`src/rtl/logger_line_fmt.sv`:
```
// Serialises one timestamp record per packet into a fixed 57-byte ASCII line
// and writes it one byte per cycle into the logger FIFO.
module logger_line_fmt #(
    parameter int LINE_BYTES   = 57,
    parameter bit DROP_ON_BUSY = 1'b0,
    parameter int DROP_CNT_W   = 16
) (
    input  logic                  clk,
    input  logic                  rst,
    input  logic                  in_valid,
    output logic                  in_ready,
    input  logic [31:0]           in_seq,
    input  logic [63:0]           in_ts_rx,
    input  logic [63:0]           in_ts_tx,
    input  logic [3:0]            in_flags,
    output logic                  fifo_wr_en,
    output logic [7:0]            fifo_din,
    input  logic                  fifo_full,
    input  logic                  fifo_prog_full,
    input  logic                  fifo_wr_rst_busy,
    output logic                  busy,
    output logic [DROP_CNT_W-1:0] drop_cnt
);

    generate
        if (LINE_BYTES != 57) begin : g_bad_line_bytes
            $error("logger_line_fmt: LINE_BYTES must be 57");
        end
    endgenerate

    localparam logic [5:0] LAST_IDX = 6'(LINE_BYTES - 1);

    typedef enum logic {IDLE, EMIT} state_t;

    state_t                r_state;
    logic [5:0]            r_idx;
    logic [31:0]           r_seq;
    logic [63:0]           r_rx;
    logic [63:0]           r_tx;
    logic [3:0]            r_flags;
    logic [DROP_CNT_W-1:0] r_drop_cnt;

    logic                  w_can_start;
    logic                  w_accept;
    logic [DROP_CNT_W-1:0] w_drop_inc;
    logic [3:0]            w_seq_nib;
    logic [3:0]            w_rx_nib;
    logic [3:0]            w_tx_nib;
    logic [7:0]            w_byte;

    function automatic logic [7:0] hex_ascii(input logic [3:0] n);
        return (n < 4'd10) ? (8'h30 + {4'h0, n}) : (8'h37 + {4'h0, n});
    endfunction

    assign w_can_start = !fifo_prog_full && !fifo_wr_rst_busy;
    // In drop mode the source is never stalled; unformattable records die here.
    assign in_ready    = !rst && (DROP_ON_BUSY || (r_state == IDLE && w_can_start));
    assign w_accept    = in_valid && in_ready;
    assign fifo_wr_en  = !rst && (r_state == EMIT) && !fifo_full;
    assign busy        = (r_state == EMIT);
    assign drop_cnt    = r_drop_cnt;
    assign w_drop_inc  = (&r_drop_cnt) ? r_drop_cnt : r_drop_cnt + DROP_CNT_W'(1);

    // Nibble selectors: MS nibble sits at the first offset of each hex field.
    assign w_seq_nib = 4'(r_seq >> {6'd11 - r_idx, 2'b00});
    assign w_rx_nib  = 4'(r_rx  >> {6'd31 - r_idx, 2'b00});
    assign w_tx_nib  = 4'(r_tx  >> {6'd51 - r_idx, 2'b00});

    always_comb begin
        w_byte = 8'h00;
        case (r_idx)
            6'd0:  w_byte = 8'h53;
            6'd1:  w_byte = 8'h45;
            6'd2:  w_byte = 8'h51;
            6'd3:  w_byte = 8'h3D;
            6'd12: w_byte = 8'h20;
            6'd13: w_byte = 8'h52;
            6'd14: w_byte = 8'h58;
            6'd15: w_byte = 8'h3D;
            6'd32: w_byte = 8'h20;
            6'd33: w_byte = 8'h54;
            6'd34: w_byte = 8'h58;
            6'd35: w_byte = 8'h3D;
            6'd52: w_byte = 8'h20;
            6'd53: w_byte = 8'h45;
            6'd54: w_byte = hex_ascii(r_flags);
            6'd55: w_byte = 8'h0D;
            6'd56: w_byte = 8'h0A;
            default: begin
                if (r_idx < 6'd12)      w_byte = hex_ascii(w_seq_nib);
                else if (r_idx < 6'd32) w_byte = hex_ascii(w_rx_nib);
                else if (r_idx < 6'd52) w_byte = hex_ascii(w_tx_nib);
            end
        endcase
    end

    assign fifo_din = w_byte;

    always_ff @(posedge clk) begin
        if (rst) begin
            r_state    <= IDLE;
            r_idx      <= '0;
            r_seq      <= '0;
            r_rx       <= '0;
            r_tx       <= '0;
            r_flags    <= '0;
            r_drop_cnt <= '0;
        end else begin
            case (r_state)
                IDLE: begin
                    if (w_accept) begin
                        if (w_can_start) begin
                            r_seq   <= in_seq;
                            r_rx    <= in_ts_rx;
                            r_tx    <= in_ts_tx;
                            r_flags <= in_flags;
                            r_idx   <= '0;
                            r_state <= EMIT;
                        end else begin
                            r_drop_cnt <= w_drop_inc;
                        end
                    end
                end
                EMIT: begin
                    // Accept during EMIT only happens in drop mode.
                    if (w_accept) r_drop_cnt <= w_drop_inc;
                    if (fifo_wr_en) begin
                        if (r_idx == LAST_IDX) begin
                            r_idx   <= '0;
                            r_state <= IDLE;
                        end else begin
                            r_idx <= r_idx + 6'd1;
                        end
                    end
                end
                default: r_state <= IDLE;
            endcase
        end
    end

endmodule

```
`config.mk`:
```
export PLATFORM = ihp-sg13g2
export DESIGN_NAME = logger_line_fmt
export DESIGN_NICKNAME = d
export VERILOG_FILES = /design/src/rtl/logger_line_fmt.sv
export SDC_FILE = /design/constraint.sdc
export NUM_CORES = 1
export LEC_CHECK = 0
export ABC_AREA = 1
export BUFFER_PORTS_ARGS = -buffer_cell sg13g2_buf_2
export CELL_PAD_IN_SITES_DETAIL_PLACEMENT = 2
export CELL_PAD_IN_SITES_GLOBAL_PLACEMENT = 2
export CORE_ASPECT_RATIO = 1.2
export CORE_UTILIZATION = 31
export DETAILED_ROUTE_END_ITERATION = 10
export PLACE_DENSITY_LB_ADDON = 0.1
export SLEW_MARGIN = 10
export SYNTH_ARGS = -nofsm -noshare
export SYNTH_HDL_FRONTEND = slang
export SYNTH_SLANG_ARGS = --single-unit
```
`constraint.sdc`:
```
create_clock -name clk -period 1.6 [get_ports clk]
set_clock_uncertainty 0.1 [all_clocks]
set_input_delay 0.32 -clock clk [delete_from_list [all_inputs] [get_ports clk]]
set_output_delay 0.32 -clock clk [all_outputs]
set_load 0.05 [all_outputs]
```
==> impl_metrics.env, run 1 <==
export IMPL_status="finished with violations"
export IMPL_violations="max-fanout violations, negative setup slack"
export IMPL_hold_violations=0
export IMPL_antenna_found_initial=0
export IMPL_dr_pass1_iters=4
export IMPL_synth_most_common_cell="a21oi_1"
export IMPL_grt_pass1_wl_um=74000
export IMPL_fin_ws_ns=-0.775
export IMPL_seq_area_frac_synth=0.500
export IMPL_drt_iter0_drc=384
export IMPL_maxSlewHeadroom=0.895
export IMPL_worstMarginPinSlew_ns=0.263
export IMPL_antenna_left=0
export IMPL_p_seq_frac=0.526
export IMPL_insertedDiodeCount=0
export IMPL_hold_path_class="primary input to flip-flop"
export IMPL_syn_to_final_growth_pct=39.1
export IMPL_leakagePower_uw=1.97
export IMPL_r2r_end="r_idx[4]"
export IMPL_finalPower_uw=11500
export IMPL_dieHeight_um=290
export IMPL_maxCapViolCount=0
export IMPL_fin_crit_sh=1.48
export IMPL_crit_type="flip-flop to primary output"
export IMPL_hold_depth=3
export IMPL_netSwitchingFraction=0.183
export IMPL_slew_violations=0
export IMPL_clk_pin_slew_ns=0.03
export IMPL_power_frac_clock=0.391
export IMPL_max_freq_mhz=421
export IMPL_whs_endpoint="r_tx[18]"
export IMPL_num_nets_final=1951
export IMPL_mappedNetlistArea_um2=16800
export IMPL_peakVddDrop_mv=14.6
export IMPL_p_sw_uw=2100
export IMPL_cp_end_kind="primary output"
export IMPL_crit_fanout=8
export IMPL_rsz0062_at_grt="true"
export IMPL_p_per_area_nw_per_um2=492
export IMPL_cts_tree="done"
export IMPL_synth_top_area_share=0.500
export IMPL_syn_inst=1179
export IMPL_die_w_um=247
export IMPL_drv_fanout=1
export IMPL_r2r_slack_ns=0.12
export IMPL_start_util=0.313
export IMPL_cp_start_kind="flip-flop"
export IMPL_track_usage=0.0904
export IMPL_numPortBuffers=179
export IMPL_p_int_uw=9370
export IMPL_final_cells=1790
export IMPL_rr_worst_depth=13
export IMPL_grt_max_degree=17
export IMPL_synth_area_leaders="dfrbpq_1, a21oi_1, o21ai_1"
export IMPL_grt_overflow=0
export IMPL_holdBufCountCts=0
export IMPL_ys_seq_elements=171
export IMPL_synth_main_ff_cell="dfrbpq_1"
export IMPL_final_area_um2=23300
export IMPL_clk_latency_ns=0.38
export IMPL_synth_cell_type_count=34
export IMPL_hpwl_um=40000
export IMPL_dieArea_um2=71700
export IMPL_cts_htree_levels=5
export IMPL_syn_area_per_cell_um2=14.2
export IMPL_fin_util=0.435
export IMPL_drive_above_1_share=0.225
export IMPL_core_area_um2=53600
export IMPL_grt_pass1_vias=10400
export IMPL_post_drt_wl_per_cell_um=27.3
export IMPL_dp_cells=1712
export IMPL_required_ns=1.18
export IMPL_num_rows=67
export IMPL_holdCritStartpoint="in_ts_tx[18]"
export IMPL_r2r_start="r_idx[2]"
export IMPL_min_period_ns=2.38
export IMPL_pin_count=197
export IMPL_num_vias=9070
export IMPL_yosys_area_top_type="dfrbpq_1"
export IMPL_gp_congestion=0.525
export IMPL_numCtsBuffers=49
export IMPL_critPathArrivalTime_ns=1.96
export IMPL_yosysWarnings=1
export IMPL_wirelength_um=48900
export IMPL_detail_route_vias_per_cell=5.07
export IMPL_dp_slack_ns=-0.572
export IMPL_clock_sink_count=171
export IMPL_cts_root_buf="buf_8"
export IMPL_pwr_share_comb=0.083
export IMPL_remaining_drc_errors=0
export IMPL_setup_viol=7
export IMPL_ctsLongestPathBuffers=3
export IMPL_placed_cell_area_um2=21200
export IMPL_n_tap_cell=0
export IMPL_synthTopCellsByCount="a21oi_1, inv_1, o21ai_1"
-- area by class of cell --
type                    instances  area (um^2)
fillers                      3731        30300
flip-flops and latches        171         8390
multi-input cells             711         6440
repair buffers                460         4450
clock buffers                  49         1500
tie cells                     188         1360
inverters                     200         1120
clock inverters                11         59.9
-- kinds of logic after synthesis --
group / synth area share
XOR/XNOR: 0.00346
other: 0.000866
AO/OA/AOI/OAI: 0.225
buffers and inverters: 0.128
AND/OR/NAND/NOR: 0.143
flip-flops: 0.500
-- worst max-delay path: stages, from the launching register on --
cell and delay, ns:
dfrbpq_2 0.22, buf_8 0.09, inv_8 0.02, nor2_2 0.09, buf_8 0.12, buf_8 0.09
nand2_1 0.05, nand2_1 0.04, nor2_1 0.06, nor2_1 0.08, nor2_1 0.07, a21oi_2 0.10
nand2_2 0.08, xnor2_1 0.17, nand3b_1 0.16, buf_8 0.13
-- cell usage in the layout, fill, tap and decap left out, drive strengths merged --
cell type,count
a21oi,198
a221oi,1
a22oi,24
and2,1
buf,509
dfrbpq,171
inv,211
nand2,140
nand2b,5
nand3,42
nand3b,2
nand4,6
nor2,80
nor2b,5
nor3,13
nor4,4
o21ai,186
tiehi,171
tielo,17
xnor2,3
xor2,1
-- layer usage --
layer	share of wire	vias to the layer above	wire length, um	track usage
Metal5	0	-	0	0
Metal1	-	4993	-	-
Metal4	0.0041	0	202	0
Metal2	0.55	4045	26900	0.223
Metal3	0.44	32	21700	0.146
-- power groups by stage --
stage | sequential [uW] | combinational (uW) | clock, uW
global placement | 6080 | 868 | 0
detailed placement | 6090 | 884 | 0
global route | 6040 | 1050 | 4770
finish | 6030 | 948 | 4490
floorplan | 6070 | 497 | 0
CTS | 6030 | 939 | 4570
-- stage by stage --
step / setup TNS [ns] / hold WS [ns]
2_1_floorplan: -1.58 / 0.166
3_3_place_gp: -3.59 / 0.176
3_5_place_dp: -23.24 / 0.180
4_1_cts: -5.36 / 0.00543
5_1_grt: -6.55 / 0.00195
6_report: -5.25 / 0.0410
-- how the worst max path moves through the flow --
stage	startpoint	cells past startpoint	end	slack (ns)
finish	r_idx[0]	15	fifo_din[0]	-0.78
global route	r_idx[0]	14	fifo_din[2]	-0.97
CTS	r_idx[0]	14	fifo_din[0]	-0.79
floorplan	r_idx[0]	14	fifo_din[2]	-0.27
global placement	r_idx[1]	17	fifo_din[6]	-0.51
detailed placement	r_idx[0]	16	fifo_din[6]	-0.57
-- state kept, by name (all words and copies together), names as in the netlist --
signal,count
busy,1
r_flags,4
r_idx,6
r_rx,64
r_seq,32
r_tx,64
-- timing repair --
action | 4_1_cts | 5_1_grt
pin swaps | 38 | 16
resized for setup | 82 | 21
setup buffers | 12 | 8
endpoints found under the setup margin | 73 | 100
Power figures use the tool's default switching activity.
==> run 2, diff against run 1 <==
--- a/config.mk
+++ b/config.mk
@@ -9,7 +9,6 @@
 export BUFFER_PORTS_ARGS = -buffer_cell sg13g2_buf_2
 export CELL_PAD_IN_SITES_DETAIL_PLACEMENT = 2
 export CELL_PAD_IN_SITES_GLOBAL_PLACEMENT = 2
-export CORE_ASPECT_RATIO = 1.2
 export CORE_UTILIZATION = 31
 export DETAILED_ROUTE_END_ITERATION = 10
 export PLACE_DENSITY_LB_ADDON = 0.1
==> run 2 against run 1 <==
Compared with the run above:
- the flow still finishes with violations (max-fanout violations, negative setup slack)
- sequential power about the same
- wire length increased by 2.4%
- highest routed layer unchanged
- total power increased by 1.2%
- via count increased by 1.6%
- non-clock buffer count increased by 6
- clock-buffer cell count increased by 1
- core utilization increased by 1.1 points
- die area about the same
- final cell count increased by 0.39%
==> impl_metrics.env, run 2 (same netlist as run 1, synthesis figures left out) <==
export IMPL_track_usage=0.0920
export IMPL_grt_pass1_vias=10700
export IMPL_clk_pin_slew_ns=0.03
export IMPL_cp_cell_sequence="buf_8 > nor2_2 > buf_8 > buf_16 > buf_16 > a22oi_1 > nand3_1 > nand3_1 > buf_1 > nand3_1 > nand2b_1 > and2_1 > nand3_1 > buf_4 > buf_16"
export IMPL_rr_worst_depth=13
export IMPL_path_common_cell="nand3_1"
export IMPL_hpwl_um=40100
export IMPL_cts_root_buf="buf_8"
export IMPL_p_per_area_nw_per_um2=485
export IMPL_grt_overflow=0
export IMPL_worstMarginPinSlew_ns=0.203
export IMPL_min_period_ns=2.36
export IMPL_dp_cells=1716
export IMPL_grt_max_degree=17
export IMPL_final_common_cell="buf_2"
export IMPL_route_metal4_wl_um=196
export IMPL_layout_common_cells="buf_2, inv_1, a21oi_1"
export IMPL_p_sw_uw=2160
export IMPL_clock_sink_count=171
export IMPL_maxSlewHeadroom=0.919
export IMPL_hold_depth=3
export IMPL_num_rows=61
export IMPL_gp_congestion=0.533
export IMPL_core_area_um2=53600
export IMPL_dr_pass1_iters=4
export IMPL_rsz0062_at_grt="true"
export IMPL_finalPower_uw=11600
export IMPL_post_drt_wl_per_cell_um=27.9
export IMPL_num_vias=9214
export IMPL_fin_ws_ns=-0.760
export IMPL_setup_viol=7
export IMPL_antenna_found_initial=0
export IMPL_critPathTopFamily="simple AND/OR/NAND/NOR gates"
export IMPL_netSwitchingFraction=0.186
export IMPL_reg_top3="r_rx x64, r_tx x64, r_seq x32"
export IMPL_start_util=0.313
export IMPL_cts_htree_levels=5
export IMPL_drt_iter0_drc=324
export IMPL_wirelength_um=50000
export IMPL_n_tap_cell=0
export IMPL_crit_buf_inv=7
export IMPL_crit_path_top_delay_cell="dfrbpq_2"
export IMPL_antenna_left=0
export IMPL_numPortBuffers=179
export IMPL_p_int_uw=9450
export IMPL_required_ns=1.18
export IMPL_drive_above_1_share=0.250
export IMPL_critPathArrivalTime_ns=1.94
export IMPL_peakVddDrop_mv=11.2
export IMPL_cp_end_kind="primary output"
export IMPL_p_seq_frac=0.520
export IMPL_max_freq_mhz=424
export IMPL_max_stage_delay_ns=0.20
export IMPL_syn_to_final_growth_pct=42.6
export IMPL_hold_violations=0
export IMPL_numCtsBuffers=49
export IMPL_num_nets_final=1957
export IMPL_violations="max-fanout violations, negative setup slack"
export IMPL_final_cells=1797
export IMPL_detail_route_vias_per_cell=5.13
export IMPL_crit_fanout=7
export IMPL_remaining_drc_errors=0
export IMPL_drv_fanout=1
export IMPL_crit_type="flip-flop to primary output"
export IMPL_insertedDiodeCount=0
export IMPL_status="finished with violations"
export IMPL_cp_depth=15
export IMPL_dp_slack_ns=-0.488
export IMPL_hold_path_class="primary input to flip-flop"
export IMPL_pin_count=197
export IMPL_fin_util=0.446
export IMPL_dieHeight_um=268
export IMPL_fin_crit_sh=1.48
export IMPL_placed_cell_area_um2=21400
export IMPL_clk_latency_ns=0.38
export IMPL_maxCapViolCount=0
export IMPL_dieArea_um2=71600
export IMPL_final_area_um2=23900
export IMPL_ctsLongestPathBuffers=3
export IMPL_cts_tree="done"
export IMPL_slew_violations=0
export IMPL_drt_metal2_wl_um=27400
export IMPL_leakagePower_uw=1.94
export IMPL_cp_start_kind="flip-flop"
export IMPL_pwr_share_comb=0.090
export IMPL_power_frac_clock=0.391
export IMPL_die_w_um=268
export IMPL_grt_pass1_wl_um=76400
export IMPL_wl_metal3_um=22500
## run 2: cell types whose count changed in the layout (fill, tap and decap cells not counted), sizes merged
| cell | before | now |
|---|---|---|
| buf | 509 | 516 |
## run 2: cell type report
cell class / count / area, um^2
clock buffers: 50 / 1510
clock inverters: 11 / 59.9
fillers: 3686 / 29700
inverters: 200 / 1120
multi-input cells: 711 / 6600
flip-flops and latches: 171 / 8380
tie cells: 188 / 1360
repair buffers: 466 / 4880
## run 2: path summary, 6_finish.rpt
path | start | to | slack (ns)
max | r_idx[1] | fifo_din[2] | -0.76
min | in_ts_tx[58] | r_tx[58] | 0.05
max reg2reg | r_idx[1] | r_idx[0] | 0.08
min reg2reg | r_rx[58] | r_rx[58] | 0.19
## run 2: stage by stage
step                      TNS [ns]  hold WS, ns
after global placement       -2.99        0.177
after global routing         -6.31       0.0194
after floorplan              -1.58        0.166
final                        -5.11       0.0485
after detailed placement     -3.44        0.179
after CTS                    -5.20       0.0201
## run 2: power by group through the flow
stage	clock network, uW	logic (uW)	registers (uW)
floorplan	0	497	6070
global placement	0	892	6090
detailed placement	0	907	6090
CTS	4600	981	6040
global route	4800	1150	6040
finish	4530	1040	6040
## run 2: timing repair
| action | CTS | global route |
|---|---|---|
| setup buffers | 15 | 10 |
| hold buffers | 0 | 0 |
| pin swaps | 22 | 56 |
| endpoints found under the setup margin | 11 | 13 |
| gates cloned | 0 | 0 |
| resized for setup | 58 | 67 |
## run 2: tightest hold or removal path: stages
cell     delay [ns]
buf_2          0.06
o21ai_1        0.08
a21oi_1        0.03
## run 2: routing by layer
metal / up-vias / part of all wire / track usage
Metal2: 4156 / 0.55 / 0.227
Metal4: 0 / 0.0039 / 0.000540
Metal3: 45 / 0.45 / 0.148
Metal1: 5013 / - / -
Metal5: - / 0 / 0
==> run 3, diff against run 2 <==
--- a/config.mk
+++ b/config.mk
@@ -12,6 +12,7 @@
 export CORE_UTILIZATION = 31
 export DETAILED_ROUTE_END_ITERATION = 10
 export PLACE_DENSITY_LB_ADDON = 0.1
+export SKIP_LAST_GASP = 1
 export SLEW_MARGIN = 10
 export SYNTH_ARGS = -nofsm -noshare
 export SYNTH_HDL_FRONTEND = slang
==> run 3 against run 2 <==
Compared with the run above:
- sequential share of layout area is essentially flat
- the flow still finishes with violations (max-fanout violations, negative setup slack)
- global-route usage hardly changed
- worst hold slack improved by 0.00053 ns
- core utilization about the same
- sequential power is essentially flat
- final cell count about the same
==> impl_metrics.env, run 3 (same netlist as run 1, synthesis figures left out) <==
export IMPL_hold_depth=3
export IMPL_grt_max_degree=17
export IMPL_track_usage=0.0919
export IMPL_rsz0062_at_grt="true"
export IMPL_reg_top3="r_rx x64, r_tx x64, r_seq x32"
export IMPL_worstMarginPinSlew_ns=0.211
export IMPL_p_seq_frac=0.520
export IMPL_hold_violations=0
export IMPL_cts_tree="done"
export IMPL_netSwitchingFraction=0.186
export IMPL_grt_pass1_wl_um=76400
export IMPL_drv_fanout=1
export IMPL_rr_worst_depth=13
export IMPL_drive_above_1_share=0.247
export IMPL_p_sw_uw=2150
export IMPL_insertedDiodeCount=0
export IMPL_numCtsBuffers=49
export IMPL_fillCellCount=3688
export IMPL_hpwl_um=40100
export IMPL_grt_pass1_vias=10700
export IMPL_drt_iter0_drc=325
export IMPL_hold_path_class="primary input to flip-flop"
export IMPL_peakVddDrop_mv=11.0
export IMPL_gp_congestion=0.533
export IMPL_seq_area_um2=8380
export IMPL_multiInputGateArea_um2=6590
export IMPL_crit_type="flip-flop to primary output"
export IMPL_clock_sink_count=171
export IMPL_clk_pin_slew_ns=0.03
export IMPL_violations="max-fanout violations, negative setup slack"
export IMPL_pwr_share_comb=0.089
export IMPL_die_w_um=268
export IMPL_syn_to_final_growth_pct=42.5
export IMPL_grt_overflow=0
export IMPL_holdWs_ns=0.0490
export IMPL_cp_start_kind="flip-flop"
export IMPL_dieArea_um2=71600
export IMPL_cts_root_buf="buf_8"
export IMPL_antenna_found_initial=0
export IMPL_fin_util=0.446
export IMPL_slew_violations=0
export IMPL_wirelength_um=50000
export IMPL_numPortBuffers=179
export IMPL_detail_route_vias_per_cell=5.13
export IMPL_clk_latency_ns=0.38
export IMPL_cp_end_kind="primary output"
export IMPL_pin_count=197
export IMPL_antenna_left=0
export IMPL_start_util=0.313
export IMPL_max_freq_mhz=422
export IMPL_crit_fanout=7
export IMPL_maxSlewHeadroom=0.916
export IMPL_ctsLongestPathBuffers=3
export IMPL_fin_crit_sh=1.48
export IMPL_status="finished with violations"
export IMPL_tns_ns=-5.13
export IMPL_min_period_ns=2.37
export IMPL_setup_viol=7
export IMPL_num_nets_final=1958
export IMPL_dr_pass1_iters=4
export IMPL_required_ns=1.18
export IMPL_leakagePower_uw=1.94
export IMPL_fin_ws_ns=-0.772
export IMPL_core_area_um2=53600
export IMPL_power_frac_clock=0.390
export IMPL_post_drt_wl_per_cell_um=27.8
export IMPL_n_tap_cell=0
export IMPL_num_rows=61
export IMPL_p_int_uw=9450
export IMPL_remaining_drc_errors=0
export IMPL_cts_htree_levels=5
export IMPL_maxCapViolCount=0
export IMPL_critPathArrivalTime_ns=1.95
export IMPL_p_per_area_nw_per_um2=485
export IMPL_num_vias=9231
export IMPL_layout_common_cells="buf_2, inv_1, a21oi_1, buf_1, o21ai_1"
export IMPL_r2r_slack_ns=0.08
export IMPL_dieHeight_um=268
export IMPL_final_common_cell="buf_2"
-- run 3: worst paths after layout --
path / from / endpoint
max: r_idx[1] / fifo_din[2]
min: in_ts_tx[58] / r_tx[58]
max reg2reg: r_idx[1] / r_idx[0]
min reg2reg: r_rx[58] / r_rx[58]
-- run 3: critical path: stages, from the launching register on --
cell	delay, ns
dfrbpq_2	0.20
buf_8	0.08
nor2_2	0.05
buf_8	0.09
buf_16	0.08
buf_16	0.07
a22oi_1	0.08
nand3_1	0.15
nand3_1	0.11
buf_1	0.10
nand3_1	0.10
nand2b_1	0.06
and2_1	0.10
nand3_1	0.10
buf_4	0.12
buf_16	0.08
-- run 3: power by group through the flow --
stage | Sequential (uW) | Combinational, uW | Clock (uW)
after floorplan | 6070 | 497 | 0
after global placement | 6090 | 892 | 0
after detailed placement | 6090 | 907 | 0
after CTS | 6040 | 980 | 4600
after global routing | 6040 | 1140 | 4800
final | 6040 | 1040 | 4530
-- run 3: what timing repair did --
action | CTS | global route
resized for setup | 56 | 63
setup endpoints to repair | 11 | 13
setup buffers | 15 | 12
hold buffers | 0 | 0
pin swaps | 22 | 49
-- run 3: per-stage QoR --
step / power [uW] / setup slack, ns / std cells / cell area, um^2
floorplan: 6560 / -0.268 / 1365 / 18300
global placement: 6980 / -0.461 / 1715 / 21400
global route: 12000 / -0.951 / 1798 / 23900
detailed placement: 7000 / -0.488 / 1716 / 21400
finish: 11600 / -0.772 / 1798 / 23900
CTS: 11600 / -0.782 / 1792 / 23500
-- run 3: final cells by class --
| cell class | instances | area share |
|---|---|---|
| flip-flops and latches | 171 | 0.351 |
| multi-input cells | 711 | 0.276 |
| repair buffers | 467 | 0.204 |
| clock buffers | 50 | 0.0633 |
| tie cells | 188 | 0.0571 |
| inverters | 200 | 0.0467 |
| clock inverters | 11 | 0.00251 |
-- run 3: routing by layer --
metal	global-route usage	wire (um)	vias to the layer above
Metal5	0	0	-
Metal4	0.000540	368	0
Metal3	0.148	22500	52
Metal2	0.227	27100	4172
Metal1	-	-	5007
